==> config.mk <==
export PLATFORM = ihp-sg13g2
export DESIGN_NAME = hazard_ctrl_flat
export DESIGN_NICKNAME = d
export VERILOG_FILES = /design/src/rtl/hazard_ctrl_if.sv /design/src/rtl/hazard_ctrl.sv /design/src/flat_wrapper.sv
export SDC_FILE = /design/constraint.sdc
export NUM_CORES = 1
export LEC_CHECK = 0
export ABC_AREA = 1
export BUFFER_PORTS_ARGS = -buffer_cell sg13g2_buf_2
export CAP_MARGIN = 20
export CORE_MARGIN = 25
export CORE_UTILIZATION = 55
export CTS_CLUSTER_SIZE = 7
export DETAILED_ROUTE_END_ITERATION = 10
export PLACE_DENSITY_LB_ADDON = 0.1
export SLEW_MARGIN = 20
export SYNTH_ARGS = -nofsm -noshare
export SYNTH_HDL_FRONTEND = slang
export SYNTH_SLANG_ARGS = --single-unit
==> constraint.sdc <==
create_clock -name clk -period 2.5 [get_ports clk]
set_input_delay 0.375 -clock clk [delete_from_list [all_inputs] [get_ports clk]]
set_output_delay 0.375 -clock clk [all_outputs]
set_load 0.05 [all_outputs]
==> src/rtl/hazard_ctrl_if.sv <==
// Hazard controller bundle: ID/EX hazard inputs, pipeline enables/flushes, PC select, perf counters.
// Latency: pure wiring, no storage.
// Backpressure: none; every signal is valid every cycle.
// Ports: master = datapath side (drives decode/EX status, consumes controls),
//        slave  = hazard_ctrl (consumes status, drives controls and counters).
interface hazard_ctrl_if #(
  parameter int CNT_W = 16
);
  // status from the pipeline
  logic             irq_req;
  logic             pc_kernel;
  logic [5:0]       id_opcode;
  logic [5:0]       id_funct;
  logic [4:0]       id_rs;
  logic [4:0]       id_rt;
  logic             ex_memread;
  logic [4:0]       ex_rt;
  logic             ex_branch;
  logic             ex_branch_taken;
  logic             cnt_clr;
  // controls back to the pipeline
  logic             pc_write;
  logic             if_id_write;
  logic             if_id_flush;
  logic             id_ex_flush;
  logic             irq_take;
  logic [2:0]       pc_src;
  logic [31:0]      irq_vec;     // PC mux input selected by pc_src=4
  logic [CNT_W-1:0] stall_cnt;
  logic [CNT_W-1:0] flush_cnt;

  modport master (
    output irq_req, pc_kernel, id_opcode, id_funct, id_rs, id_rt,
           ex_memread, ex_rt, ex_branch, ex_branch_taken, cnt_clr,
    input  pc_write, if_id_write, if_id_flush, id_ex_flush, irq_take,
           pc_src, irq_vec, stall_cnt, flush_cnt
  );

  modport slave (
    input  irq_req, pc_kernel, id_opcode, id_funct, id_rs, id_rt,
           ex_memread, ex_rt, ex_branch, ex_branch_taken, cnt_clr,
    output pc_write, if_id_write, if_id_flush, id_ex_flush, irq_take,
           pc_src, irq_vec, stall_cnt, flush_cnt
  );
endinterface

==> src/rtl/hazard_ctrl.sv <==
// Load-use / redirect / interrupt sequencing for the 5-stage MIPS core, plus stall and flush perf counters.
// Latency: control outputs are combinational (0 cycles); IRQ state and counters update on clk rising edge.
// Backpressure: a load-use hazard holds PC and IF/ID for one cycle and bubbles ID/EX; redirects squash IF/ID.
// Ports: clk, reset (async, active-high), hz (hazard_ctrl_if.slave bundle of status in / controls out).
module hazard_ctrl #(
  parameter int          CNT_W   = 16,
  parameter logic [31:0] IRQ_VEC = 32'h8000_0004
) (
  input  logic         clk,
  input  logic         reset,
  hazard_ctrl_if.slave hz
);

  localparam logic [2:0] PC_SEQ  = 3'd0;
  localparam logic [2:0] PC_BR   = 3'd1;
  localparam logic [2:0] PC_JMP  = 3'd2;
  localparam logic [2:0] PC_JREG = 3'd3;
  localparam logic [2:0] PC_IRQ  = 3'd4;

  typedef enum logic [1:0] {
    IDLE = 2'd0,
    PEND = 2'd1,
    TAKE = 2'd2,
    MASK = 2'd3
  } irq_state_t;

  irq_state_t       state;
  irq_state_t       state_nxt;
  logic             jump;
  logic             jreg;
  logic             uses_rt;
  logic             lu;
  logic             br_taken;
  logic             irq_win;
  logic             stall_inc;
  logic             flush_inc;
  logic [CNT_W-1:0] stall_q;
  logic [CNT_W-1:0] flush_q;

  // ID-stage decode and hazard detection
  always_comb begin
    jump     = (hz.id_opcode == 6'h02) || (hz.id_opcode == 6'h03);
    jreg     = (hz.id_opcode == 6'h00) &&
               ((hz.id_funct == 6'h08) || (hz.id_funct == 6'h09));
    uses_rt  = (hz.id_opcode == 6'h00) || (hz.id_opcode == 6'h2b) ||
               (hz.id_opcode == 6'h04) || (hz.id_opcode == 6'h05);
    // The rs comparison is unconditional, so a JR/JALR whose target register
    // is the load destination is caught here as well.
    lu       = hz.ex_memread && (hz.ex_rt != 5'd0) &&
               ((hz.ex_rt == hz.id_rs) || (uses_rt && (hz.ex_rt == hz.id_rt)));
    br_taken = hz.ex_branch && hz.ex_branch_taken;
    // The trap only happens when nothing of higher priority wins this cycle
    // and the ID instruction is user-mode.
    irq_win  = (state == TAKE) && !br_taken && !lu && !hz.pc_kernel;
  end

  // Priority-encoded pipeline controls
  always_comb begin
    hz.pc_write    = 1'b1;
    hz.if_id_write = 1'b1;
    hz.if_id_flush = 1'b0;
    hz.id_ex_flush = 1'b0;
    hz.irq_take    = 1'b0;
    hz.pc_src      = PC_SEQ;
    if (reset) begin
      hz.pc_write    = 1'b0;
      hz.if_id_write = 1'b0;
      hz.if_id_flush = 1'b1;
      hz.id_ex_flush = 1'b1;
    end else if (br_taken) begin
      hz.pc_src      = PC_BR;
      hz.if_id_flush = 1'b1;
      hz.id_ex_flush = 1'b1;
    end else if (lu) begin
      hz.pc_write    = 1'b0;
      hz.if_id_write = 1'b0;
      hz.id_ex_flush = 1'b1;
    end else if (irq_win) begin
      hz.irq_take    = 1'b1;
      hz.pc_src      = PC_IRQ;
      hz.if_id_flush = 1'b1;
    end else if (jump) begin
      hz.pc_src      = PC_JMP;
      hz.if_id_flush = 1'b1;
    end else if (jreg) begin
      hz.pc_src      = PC_JREG;
      hz.if_id_flush = 1'b1;
    end
  end

  assign hz.irq_vec = IRQ_VEC;

  // Interrupt acceptance FSM
  always_comb begin
    state_nxt = state;
    case (state)
      IDLE: if (hz.irq_req && !hz.pc_kernel) state_nxt = PEND;
      PEND: begin
        if (!hz.irq_req)
          state_nxt = IDLE;
        else if (!(hz.ex_branch || lu || jump || jreg))
          state_nxt = TAKE;
      end
      // A TAKE cycle that lost to a higher-priority action did not trap,
      // so the request goes back to waiting instead of being masked.
      TAKE: state_nxt = irq_win ? MASK : PEND;
      MASK: if (!hz.pc_kernel && !hz.irq_req) state_nxt = IDLE;
      default: state_nxt = IDLE;
    endcase
  end

  always_ff @(posedge clk or posedge reset) begin
    if (reset) state <= IDLE;
    else       state <= state_nxt;
  end

  // Saturating performance counters; clear beats increment
  assign stall_inc = lu && !br_taken;
  assign flush_inc = br_taken || (!lu && (irq_win || jump || jreg));

  always_ff @(posedge clk or posedge reset) begin
    if (reset) begin
      stall_q <= '0;
      flush_q <= '0;
    end else if (hz.cnt_clr) begin
      stall_q <= '0;
      flush_q <= '0;
    end else begin
      if (stall_inc && (stall_q != '1)) stall_q <= stall_q + 1'b1;
      if (flush_inc && (flush_q != '1)) flush_q <= flush_q + 1'b1;
    end
  end

  assign hz.stall_cnt = stall_q;
  assign hz.flush_cnt = flush_q;

endmodule

==> src/flat_wrapper.sv <==
// flat-port wrapper written by rule: the top's interface ports become plain ports
module hazard_ctrl_flat 
#(
  parameter int          CNT_W   = 16,
  parameter logic [31:0] IRQ_VEC = 32'h8000_0004
)
  (clk, reset, hz_irq_req, hz_pc_kernel, hz_id_opcode, hz_id_funct, hz_id_rs, hz_id_rt, hz_ex_memread, hz_ex_rt, hz_ex_branch, hz_ex_branch_taken, hz_cnt_clr, hz_pc_write, hz_if_id_write, hz_if_id_flush, hz_id_ex_flush, hz_irq_take, hz_pc_src, hz_irq_vec, hz_stall_cnt, hz_flush_cnt);
  hazard_ctrl_if #(.CNT_W(CNT_W)) hz_i ();
  input  logic clk;
  input  logic reset;
  input wire logic [$bits(hz_i.irq_req)-1:0] hz_irq_req;
  input wire logic [$bits(hz_i.pc_kernel)-1:0] hz_pc_kernel;
  input wire logic [$bits(hz_i.id_opcode)-1:0] hz_id_opcode;
  input wire logic [$bits(hz_i.id_funct)-1:0] hz_id_funct;
  input wire logic [$bits(hz_i.id_rs)-1:0] hz_id_rs;
  input wire logic [$bits(hz_i.id_rt)-1:0] hz_id_rt;
  input wire logic [$bits(hz_i.ex_memread)-1:0] hz_ex_memread;
  input wire logic [$bits(hz_i.ex_rt)-1:0] hz_ex_rt;
  input wire logic [$bits(hz_i.ex_branch)-1:0] hz_ex_branch;
  input wire logic [$bits(hz_i.ex_branch_taken)-1:0] hz_ex_branch_taken;
  input wire logic [$bits(hz_i.cnt_clr)-1:0] hz_cnt_clr;
  output wire logic [$bits(hz_i.pc_write)-1:0] hz_pc_write;
  output wire logic [$bits(hz_i.if_id_write)-1:0] hz_if_id_write;
  output wire logic [$bits(hz_i.if_id_flush)-1:0] hz_if_id_flush;
  output wire logic [$bits(hz_i.id_ex_flush)-1:0] hz_id_ex_flush;
  output wire logic [$bits(hz_i.irq_take)-1:0] hz_irq_take;
  output wire logic [$bits(hz_i.pc_src)-1:0] hz_pc_src;
  output wire logic [$bits(hz_i.irq_vec)-1:0] hz_irq_vec;
  output wire logic [$bits(hz_i.stall_cnt)-1:0] hz_stall_cnt;
  output wire logic [$bits(hz_i.flush_cnt)-1:0] hz_flush_cnt;
  assign hz_i.irq_req = hz_irq_req;
  assign hz_i.pc_kernel = hz_pc_kernel;
  assign hz_i.id_opcode = hz_id_opcode;
  assign hz_i.id_funct = hz_id_funct;
  assign hz_i.id_rs = hz_id_rs;
  assign hz_i.id_rt = hz_id_rt;
  assign hz_i.ex_memread = hz_ex_memread;
  assign hz_i.ex_rt = hz_ex_rt;
  assign hz_i.ex_branch = hz_ex_branch;
  assign hz_i.ex_branch_taken = hz_ex_branch_taken;
  assign hz_i.cnt_clr = hz_cnt_clr;
  assign hz_pc_write = hz_i.pc_write;
  assign hz_if_id_write = hz_i.if_id_write;
  assign hz_if_id_flush = hz_i.if_id_flush;
  assign hz_id_ex_flush = hz_i.id_ex_flush;
  assign hz_irq_take = hz_i.irq_take;
  assign hz_pc_src = hz_i.pc_src;
  assign hz_irq_vec = hz_i.irq_vec;
  assign hz_stall_cnt = hz_i.stall_cnt;
  assign hz_flush_cnt = hz_i.flush_cnt;
  hazard_ctrl #(.CNT_W(CNT_W), .IRQ_VEC(IRQ_VEC)) u_core (.clk(clk), .reset(reset), .hz(hz_i));
endmodule
# Yosys cells after proc, flatten, opt, wreduce, memory -nomap -nowiden
# Cells that the tools add are included.
# totals
input_bits,35
reg_bits,34
# op_classes
mux,32
reduce_logical,36
eq_ne,17
add_sub_neg,2
# ops
operator,count
$mux W16,4
$add A16 B1 Y16 const B,2
$ne A16 B16 Y1 const B,2
$mux W1,16
$mux W3,5
$logic_and A1 B1 Y1,14
$eq A6 B2 Y1 const B,2
$eq A6 B3 Y1 const B,2
$eq A6 B4 Y1 const B,2
$logic_or A1 B1 Y1,12
$mux W2,6
$eq A5 B5 Y1,2
$pmux W2 S4,1
$eq A6 B6 Y1 const B,1
$logic_not A6 Y1,1
$reduce_bool A5 Y1,1
$eq A2 B2 Y1 const B,2
$logic_not A1 Y1,4
$ne A2 B1 Y1 const B,2
$reduce_bool A2 Y1,2
$ne A3 B3 Y1 const B,1
$reduce_and A3 Y1,1
$eq A2 B1 Y1 const B,1
$logic_not A2 Y1,1

# Logic depth before layout (Yosys ltp)
# Gate-level depths: netlist (run 1).
# depth
depth_word,17
ltp_mapped,12
depth_no_buf,12

# Worst setup path before layout (run 1)
# Ideal clock, no wire load.
# synth_path
path_type,input -> output
start,in reset
end,out hz_pc_src[2]
path_stages,4
t_required_ps,2125
arrival_ps,2215
n_path_buf,1
path_slack_ps,-90
cell_sequence,inv_1 nand2_1 nor2_1 buf_1
# synth_between
elab_chain_cells,1
# synth_rtl
element,line,source
from (decl),flat_wrapper.sv:10,input logic reset;
$mux W3,hazard_ctrl.sv:65,if (reset) begin
to (decl),flat_wrapper.sv:27,output wire logic [$bits(hz_i.pc_src)-1:0] hz_pc_src;
# No other way between the ends.

# Worst setup path after layout (run 1)
# layout_path
start,"reg u_core.stall_q[1], in the netlist u_core.hz.stall_cnt[1]"
end,"reg u_core.stall_q[1], in the netlist u_core.hz.stall_cnt[1]"
# layout_between
elab_chain_cells,3
word_cells_on_any_way,6
cone_classes,1 x add/sub; 1 x eq/ne; 2 x mux; 2 x reduce/logical
# layout_rtl
element,line,source
from (decl),hazard_ctrl.sv:37,logic [CNT_W-1:0] stall_q;
from (signal assigned),hazard_ctrl.sv:129,if (stall_inc && (stall_q != '1)) stall_q <= stall_q + 1'b1;
$add A16 B1 Y16 / $ne A16 B16 Y1 (equally long branches),hazard_ctrl.sv:129,
$mux W16 / $logic_and A1 B1 Y1 (equally long branches),hazard_ctrl.sv:129,
$mux W16 / $reduce_bool A2 Y1 (equally long branches),-,
# Several ways; a longest one is shown, not always the timed one. The select of a mux whose other input is x is not followed.
# A chain may end at the register's enable or synchronous reset.

==> results_dict.tcl, run 1 <==
set metrics [dict create \
    gp_congestion 0.574 \
    cp_data_arrival_time_ns 2.27 \
    worstMarginPinSlew_ns 0.251 \
    max_freq_mhz 462 \
    core_area_sq_mm 0.00768 \
    synth_seq_area_share 0.384 \
    finalSetupTns_ns 0 \
    dp_hpwl_mm 8.20 \
    setup_slack_ns 0.336 \
    antenna_found_initial 0 \
    drive_gt1_frac 0.219 \
    slowest_stage "nand4_1" \
    setup_viol 0 \
    crit_buf_inv 2 \
    critPathMaxStageDelay_ns 0.28 \
    period_minus_slack_ns 2.16 \
    die_area_sq_mm 0.0193 \
    clk_latency_ns 0.22 \
    use_metal4 0 \
    path_cells "nand2_2 > nor3_2 > nand4_1 > nor3_2 > nand4_1 > nor3_2 > nand3_1 > buf_4 > nand2_2 > buf_1 > nand2_2 > nand2_1 > nand2_1" \
    wl_mm 9.74 \
    fin_skew_ns 0.00369 \
    worst-path-max-fanout 7 \
    ctsHtreeMaxLevel 3 \
    ys_warn_count 1 \
    power.density_mw_per_mm2 249 \
    grt_pass1_wl_mm 15.1 \
    place_ws_ns 0.268 \
    cts_resized 0 \
    avgSynthCellArea_sq_um 12.8 \
    hp-class "reg -> reg" \
    grt.metal2_usage 0.168 \
    cts_buffers 9 \
    track_usage 0.0695 \
    vias 2318 \
    ys_ff_latch 34 \
    cts-root-buf "buf_4" \
    end_kind "register" \
    nFillCells 423 \
    min_period_over_period 0.865 \
    via_per_inst 5.35 \
    drc 0 \
    antenna_cells 0 \
    drv_fanout 0 \
    syn_area_sq_mm 0.00434 \
    cp_data_required_time_ns 2.60 \
    status "completed" \
    cts.clk_slew.worst_paths_ns 0.04 \
    use_metal3 0.116 \
    drt_pre_antenna_iters 4 \
    startpoint_type "register" \
    grt_start_max_net_pins 9 \
    n_tap_cell 0 \
    max-vdd-ir-drop_uv 2370 \
    overflow 0 \
    wl_per_cell_um 22.5 \
    top_usage_layer "Metal2" \
    die_h_um 139 \
    hold_viol 0 \
    drt_iter0_markers 108 \
    maxCapViolations 0 \
    slew_viol_final 0 \
    syn_inst 338 \
    final_antenna_net_count 0 \
    p_leak_nw 175 \
    cts_num_sinks 34 \
    rsz0062_at_grt "false" \
    synth_cell_types 25 \
    die-width_um 139 \
    crit_type "reg -> reg" \
    area.growth.synth_to_final_pct 19.2 \
    cts_max_path_buffers 2 \
    portBuffers 73 \
    final_nets 464 \
    max_slew_margin 0.900 \
    ios 107 \
    initial_core_util 0.565 \
    grt_pass1_vias 2356 \
    crit_family "simple AND/OR/NAND/NOR gates" \
    placementRows 23 \
    cts_tree "built" \
]
-- tightest hold or removal path, stage by stage (launching register included) --
cell and delay [ns]:
dfrbpq_1 0.19, a21oi_1 0.05, nor2b_1 0.03
-- Yosys cell counts --
cell	instances	area (sq um)
tielo	1	7.26
nand4_1	24	261
nor4_1	2	21.8
dfrbpq_1	34	1670
nand2_1	50	363
nand3_1	36	327
inv_1	34	185
nand2_2	5	54.4
nor2_1	30	218
or2_1	1	9.07
nand3b_1	2	25.4
nor3_2	6	98.0
buf_4	3	43.5
a21oi_1	18	163
xnor2_1	14	203
and2_1	2	18.1
nor2b_1	6	54.4
nand2b_1	1	9.07
a22oi_1	3	32.5
xor2_1	5	72.6
buf_1	42	305
nor3_1	8	72.6
o21ai_1	8	72.6
tiehi	1	7.26
buf_8	2	47.2
-- repair_timing --
action	in CTS	in global routing
endpoints found under the hold margin	0	0
hold buffers	0	0
setup buffers	0	3
endpoints found under the setup margin	0	4
-- cells by family (layout without fill, tap and decap cells) --
| group | Yosys count | in the layout | share of synthesized area |
|---|---|---|---|
| simple gates | 173 | 173 | 0.353 |
| buf+inv | 81 | 146 | 0.134 |
| flops | 34 | 34 | 0.384 |
| compound gates | 29 | 29 | 0.0619 |
| xor+xnor | 19 | 19 | 0.0636 |
| other cells | 2 | 32 | 0.00335 |
-- registers in the layout, indices dropped and copies added (netlist names) --
register             count
u_core.hz.flush_cnt     16
u_core.hz.stall_cnt     16
u_core.state             2
-- path summary, 6_finish.rpt --
kind | start | endpoint | slack, ns | cells past startpoint
min in group asynchronous | reset | u_core.hz.flush_cnt[2] | 0.52 | 2
worst min-delay path | u_core.hz.flush_cnt[6] | u_core.hz.flush_cnt[6] | 0.31 | 2
max in group asynchronous | reset | u_core.hz.flush_cnt[13] | 1.12 | 6
worst min register to register | u_core.hz.flush_cnt[6] | u_core.hz.flush_cnt[6] | 0.31 | 2
worst max-delay path | u_core.hz.stall_cnt[1] | u_core.hz.stall_cnt[1] | 0.34 | 13
worst max register to register | u_core.hz.stall_cnt[1] | u_core.hz.stall_cnt[1] | 0.34 | 13
-- routing by layer --
layer | share of wire | vias up | routed length (um)
Metal5 | 0 | - | 0
Metal4 | 0.014 | 0 | 139
Metal2 | 0.51 | 1006 | 4940
Metal3 | 0.48 | 42 | 4660
Metal1 | - | 1270 | -
-- final cells by class --
class / instances / area (sq um) / share of cell area
clock buffer: 9 / 131 / 0.0253
clock inverter: 6 / 32.7 / 0.00632
inverter: 34 / 185 / 0.0358
multi-input combinational: 221 / 2080 / 0.402
sequential: 34 / 1670 / 0.322
tie: 32 / 232 / 0.0449
timing repair buffer: 97 / 844 / 0.163
-- metrics by stage --
step | power, W | hold WS [ns] | util | instances | area, sq um
global route | 0.00135 | 0.334 | 0.673 | 433 | 5170
finish | 0.00129 | 0.310 | 0.673 | 433 | 5170
floorplan | 0.000978 | 0.302 | - | 368 | 4560
CTS | 0.00129 | 0.313 | 0.669 | 430 | 5140
global placement | 0.00102 | 0.290 | 0.648 | 415 | 4980
detailed placement | 0.00103 | 0.300 | 0.648 | 415 | 4980
-- cells in the final DEF (no fill, tap or decap) --
cell type | Yosys | routed
buf_2 | 0 | 73
nand2_1 | 50 | 49
inv_1 | 34 | 40
nand3_1 | 36 | 36
dfrbpq_1 | 34 | 34
nor2_1 | 30 | 30
tielo | 1 | 30
nand4_1 | 24 | 24
buf_1 | 42 | 23
a21oi_1 | 18 | 18
xnor2_1 | 14 | 14
buf_4 | 3 | 10
o21ai_1 | 8 | 8
nor3_1 | 8 | 8
nand2_2 | 5 | 6
nor3_2 | 6 | 6
nor2b_1 | 6 | 6
xor2_1 | 5 | 5
a22oi_1 | 3 | 3
nand3b_1 | 2 | 2
nor4_1 | 2 | 2
and2_1 | 2 | 2
tiehi | 1 | 2
nand2b_1 | 1 | 1
or2_1 | 1 | 1
-- where the power goes --
part           switching (W)  internal (W)
sequential         0.0000142      0.000769
clock               0.000127      0.000139
combinational       0.000173     0.0000632
Note: power is estimated with default switching activity, not from simulation.
==> inputs of run 2 (changes only) <==
--- a/config.mk
+++ b/config.mk
@@ -13,6 +13,7 @@
 export CTS_CLUSTER_SIZE = 7
 export DETAILED_ROUTE_END_ITERATION = 10
 export PLACE_DENSITY_LB_ADDON = 0.1
+export REMOVE_ABC_BUFFERS = 1
 export SLEW_MARGIN = 20
 export SYNTH_ARGS = -nofsm -noshare
 export SYNTH_HDL_FRONTEND = slang
==> results_dict.tcl, run 2 (synthesis results as in run 1) <==
set metrics [dict create \
    dp_hpwl_mm 8.17 \
    p_leak_nw 180 \
    drive_gt1_frac 0.218 \
    p_switching_w 0.000313 \
    fin_area_sq_mm 0.00515 \
    power.density_mw_per_mm2 250 \
    power_frac_seq 0.609 \
    crit_type "reg -> reg" \
    core_area_sq_mm 0.00768 \
    cts_buffers 9 \
    antenna_found_initial 0 \
    grt_pass1_vias 2332 \
    final_antenna_net_count 0 \
    startpoint_type "register" \
    wl_mm 9.74 \
    hold_viol 0 \
    rsz0062_at_grt "false" \
    swShare 0.244 \
    hp-class "reg -> reg" \
    gp_congestion 0.582 \
    max_freq_mhz 457 \
    antenna_cells 0 \
    initial_core_util 0.565 \
    combPwrFrac 0.181 \
    drc 0 \
    cts-root-buf "buf_4" \
    grt_pass1_wl_mm 15.2 \
    status "completed" \
    n_tap_cell 0 \
    final_nets 462 \
    drv_fanout 0 \
    nFillCells 402 \
    power.share.clock 0.211 \
    worst-path-max-fanout 8 \
    die_area_sq_mm 0.0193 \
    intPower_w 0.000971 \
    wl_per_cell_um 22.6 \
    overflow 0 \
    cts_tree "built" \
    post-route-util 0.670 \
    drt_pre_antenna_iters 4 \
    slew_viol_final 0 \
    cp_data_arrival_time_ns 2.30 \
    cts_num_sinks 34 \
    placementRows 23 \
    min_period_over_period 0.875 \
    clk_latency_ns 0.23 \
    cts.clk_slew.worst_paths_ns 0.04 \
    fin_skew_ns 0.00451 \
    setup_viol 0 \
    portBuffers 73 \
    holdWs_ns 0.298 \
    layout_common_cells "buf_2 (74), nand2_1 (50), inv_1 (40)" \
    cts_max_path_buffers 2 \
    period_minus_slack_ns 2.19 \
    track_usage 0.0695 \
    cts_resized 0 \
    max-vdd-ir-drop_uv 2750 \
    via_per_inst 5.29 \
    die-width_um 139 \
    area.growth.synth_to_final_pct 18.7 \
    max_slew_margin 0.900 \
    end_kind "register" \
    final_common_cell "buf_2" \
    maxCapViolations 0 \
    place_area_sq_mm 0.00498 \
    cts_hold_buffers 0 \
    worstMarginPinSlew_ns 0.251 \
    setup_slack_ns 0.311 \
    ios 107 \
    place_ws_ns 0.343 \
    ctsHtreeMaxLevel 3 \
    cts_setup_buffers 0 \
    drt_iter0_markers 146 \
    cp_data_required_time_ns 2.61 \
    die_h_um 139 \
    vias 2279 \
    grt_start_max_net_pins 9 \
]
-- run 2: cell count changes in the layout (fill, tap and decap cells not counted), sizes merged --
cell | before | now
buf | 106 | 104
-- run 2: power by group through the flow --
stage	Sequential (W)	Combinational, W	Clock (W)
after global placement	0.000791	0.000226	0
after detailed placement	0.000790	0.000230	0
after global routing	0.000783	0.000253	0.000306
after CTS	0.000782	0.000229	0.000276
after floorplan	0.000800	0.000154	0
final	0.000782	0.000232	0.000271
-- run 2: area by class of cell --
cell class | count | area, sq um | share of cell area
clock inverters | 6 | 32.7 | 0.00635
clock buffers | 9 | 131 | 0.0254
tie cells | 32 | 232 | 0.0451
multi-input cells | 221 | 2080 | 0.403
flip-flops and latches | 34 | 1670 | 0.324
inverters | 34 | 185 | 0.0360
repair buffers | 95 | 824 | 0.160
-- run 2: worst paths after layout --
| path | slack (ns) | cells after the start | endpoint | startpoint |
|---|---|---|---|---|
| setup / recovery | 0.31 | 12 | u_core.hz.stall_cnt[3] | u_core.hz.stall_cnt[0] |
| hold / removal | 0.30 | 2 | u_core.hz.flush_cnt[6] | u_core.hz.flush_cnt[6] |
| setup reg to reg | 0.31 | 12 | u_core.hz.stall_cnt[3] | u_core.hz.stall_cnt[0] |
| hold reg to reg | 0.30 | 2 | u_core.hz.flush_cnt[6] | u_core.hz.flush_cnt[6] |
| max in group asynchronous | 1.37 | 5 | u_core.hz.stall_cnt[0] | reset |
| min in group asynchronous | 0.64 | 3 | u_core.state[1] | reset |
-- run 2: worst max-delay path: stages, from the launching register on --
cell and delay (ns):
dfrbpq_1 0.23, nand2_2 0.10, nor3_2 0.13, nand4_1 0.23, nor3_2 0.20, nand4_1 0.25, nor3_2 0.18, nand3_1 0.23
nand2_2 0.15, buf_2 0.16, nand2_2 0.10, nand2_1 0.06, nand2_1 0.05
-- run 2: through the flow --
step | std cells | setup TNS [ns] | total power (W)
after floorplan | 321 | -0.148 | 0.000954
after global placement | 416 | 0 | 0.00102
after detailed placement | 416 | 0 | 0.00102
after CTS | 431 | 0 | 0.00129
after global routing | 431 | 0 | 0.00134
final | 431 | 0 | 0.00128
-- run 2: per-layer routing --
metal	share of wire	vias to the layer above	routed length (um)	track usage
Metal1	-	1258	-	-
Metal2	0.51	990	4950	0.174
Metal3	0.48	31	4650	0.111
Metal4	0.014	0	138	0
Metal5	0	-	0	0
==> inputs of run 3 (changes only) <==
--- a/config.mk
+++ b/config.mk
@@ -6,14 +6,13 @@
 export NUM_CORES = 1
 export LEC_CHECK = 0
 export ABC_AREA = 1
-export BUFFER_PORTS_ARGS = -buffer_cell sg13g2_buf_2
+export BUFFER_PORTS_ARGS = -buffer_cell sg13g2_buf_4
 export CAP_MARGIN = 20
 export CORE_MARGIN = 25
 export CORE_UTILIZATION = 55
 export CTS_CLUSTER_SIZE = 7
 export DETAILED_ROUTE_END_ITERATION = 10
 export PLACE_DENSITY_LB_ADDON = 0.1
-export REMOVE_ABC_BUFFERS = 1
 export SLEW_MARGIN = 20
 export SYNTH_ARGS = -nofsm -noshare
 export SYNTH_HDL_FRONTEND = slang
==> results_dict.tcl, run 3 (synthesis results as in run 1) <==
set metrics [dict create \
    status "completed" \
    n_tap_cell 0 \
    cts-root-buf "buf_4" \
    max_slew_margin 0.900 \
    wl_mm 10.2 \
    cts_buffers 9 \
    startpoint_type "register" \
    grt_pass1_wl_mm 15.9 \
    hold_viol 0 \
    crit_family "simple AND/OR/NAND/NOR gates" \
    cts.clk_slew.worst_paths_ns 0.04 \
    placementRows 23 \
    crit_path_frequent_cell "nor3_2" \
    final_antenna_net_count 0 \
    critPathMaxStageDelay_ns 0.25 \
    dp_hpwl_mm 8.55 \
    antenna_found_initial 0 \
    worstMarginPinSlew_ns 0.250 \
    combPwrFrac 0.194 \
    cts_hold_buffers 0 \
    max-vdd-ir-drop_uv 1510 \
    p_switching_w 0.000317 \
    swShare 0.243 \
    post-route-util 0.726 \
    final_common_cell "buf_4" \
    clk_latency_ns 0.23 \
    crit_type "reg -> reg" \
    metal2_length_mm 5.17 \
    final_nets 466 \
    core_area_sq_mm 0.00768 \
    initial_core_util 0.565 \
    wl_per_cell_um 23.5 \
    overflow 0 \
    gp_congestion 0.574 \
    area.growth.synth_to_final_pct 28.6 \
    power.density_mw_per_mm2 234 \
    drv_fanout 0 \
    layout_common_cells "buf_4 (82), nand2_1 (49), inv_1 (40)" \
    cp_data_required_time_ns 2.61 \
    ctsHtreeMaxLevel 3 \
    grt_pass1_vias 2371 \
    drt_iter0_markers 198 \
    maxCapViolations 0 \
    setup_viol 0 \
    finalSetupTns_ns 0 \
    power_frac_seq 0.600 \
    path_cells "nand2_2 > nor3_2 > nand4_1 > nor3_2 > nand4_1 > buf_2 > nor3_2 > nand3_1 > buf_1 > buf_1 > a21oi_1 > nor2b_1" \
    min_period_over_period 0.864 \
    cp_data_arrival_time_ns 2.27 \
    vias 2344 \
    crit_buf_inv 3 \
    drive_gt1_frac 0.218 \
    cts_max_path_buffers 2 \
    rrSetupSlack_ns 0.34 \
    p_leak_nw 165 \
    end_kind "register" \
    power.share.clock 0.207 \
    intPower_w 0.000989 \
    ios 107 \
    wl_metal4_um 216 \
    dr_wl_metal3_mm 4.83 \
    cts_resized 0 \
    cts_num_sinks 34 \
    drt_pre_antenna_iters 4 \
    die_h_um 139 \
    routed.top_layer "Metal4" \
    track_usage 0.0737 \
    rsz0062_at_grt "false" \
    fin_skew_ns 0.00560 \
    holdWs_ns 0.308 \
    slowest_stage "nand4_1" \
    power_w 0.00131 \
    die-width_um 139 \
    worst-path-max-fanout 8 \
    drc 0 \
    portBuffers 73 \
    period_minus_slack_ns 2.16 \
    max_freq_mhz 463 \
    cts_tree "built" \
    via_per_inst 5.39 \
    hp-class "reg -> reg" \
    slew_viol_final 0 \
    grt_start_max_net_pins 9 \
    die_area_sq_mm 0.0193 \
    antenna_cells 0 \
]
## run 3: cell types whose count changed in the layout (fill, tap and decap cells not counted)
cell	delta
buf_2	-73
buf_4	+73
buf_1	+4
nand2_1	-1
nand2_2	+1
## run 3: final cells by class
class,count,area [sq um]
Inverter,34,185
Timing Repair Buffer,99,1250
Fill cell,387,2100
Multi-Input combinational cell,221,2080
Tie cell,32,232
Clock buffer,9,131
Clock inverter,6,32.7
Sequential cell,34,1670
## run 3: worst paths after layout
check | to | cells past startpoint | start
min in group asynchronous | u_core.hz.stall_cnt[15] | 3 | reset
worst min-delay path | u_core.hz.flush_cnt[6] | 2 | u_core.hz.flush_cnt[6]
worst max-delay path | u_core.hz.flush_cnt[6] | 12 | u_core.hz.flush_cnt[1]
max in group asynchronous | u_core.hz.flush_cnt[11] | 5 | reset
worst min register to register | u_core.hz.flush_cnt[6] | 2 | u_core.hz.flush_cnt[6]
worst max register to register | u_core.hz.flush_cnt[6] | 12 | u_core.hz.flush_cnt[1]
## run 3: routing by layer
| metal | vias to the layer above | GRT usage |
|---|---|---|
| Metal5 | - | 0 |
| Metal2 | 1026 | 0.183 |
| Metal3 | 50 | 0.119 |
| Metal4 | 0 | 0 |
| Metal1 | 1268 | - |
## run 3: metrics by stage
| step | cell area, sq um | setup WS, ns | std cells |
|---|---|---|---|
| floorplan | 4560 | 0.109 | 368 |
| global placement | 5380 | 0.390 | 416 |
| detailed placement | 5380 | 0.291 | 416 |
| CTS | 5540 | 0.275 | 431 |
| global route | 5580 | 0.0986 | 435 |
| finish | 5580 | 0.340 | 435 |
## run 3: power by group through the flow
stage               Sequential (W)  Combinational, W  Clock [W]
finish                    0.000783          0.000253   0.000270
global placement          0.000791          0.000245          0
floorplan                 0.000800          0.000178          0
detailed placement        0.000791          0.000252          0
global route              0.000784          0.000278   0.000302
CTS                       0.000783          0.000250   0.000278
## run 3: worst reg2reg max path, delay by kind of cell (launching register included)
| kind | cells | stage delay (ns) |
|---|---|---|
| AOI/OAI and AO/OA | 1 | 0.10 |
| and+or+nand+nor | 8 | 1.26 |
| buffers and inverters | 3 | 0.46 |
| DFF | 1 | 0.22 |
## run 3: repair_timing
action	4_1_cts	5_1_grt
endpoints found under the hold margin	0	0
endpoints found under the setup margin	0	9
setup buffers	0	4
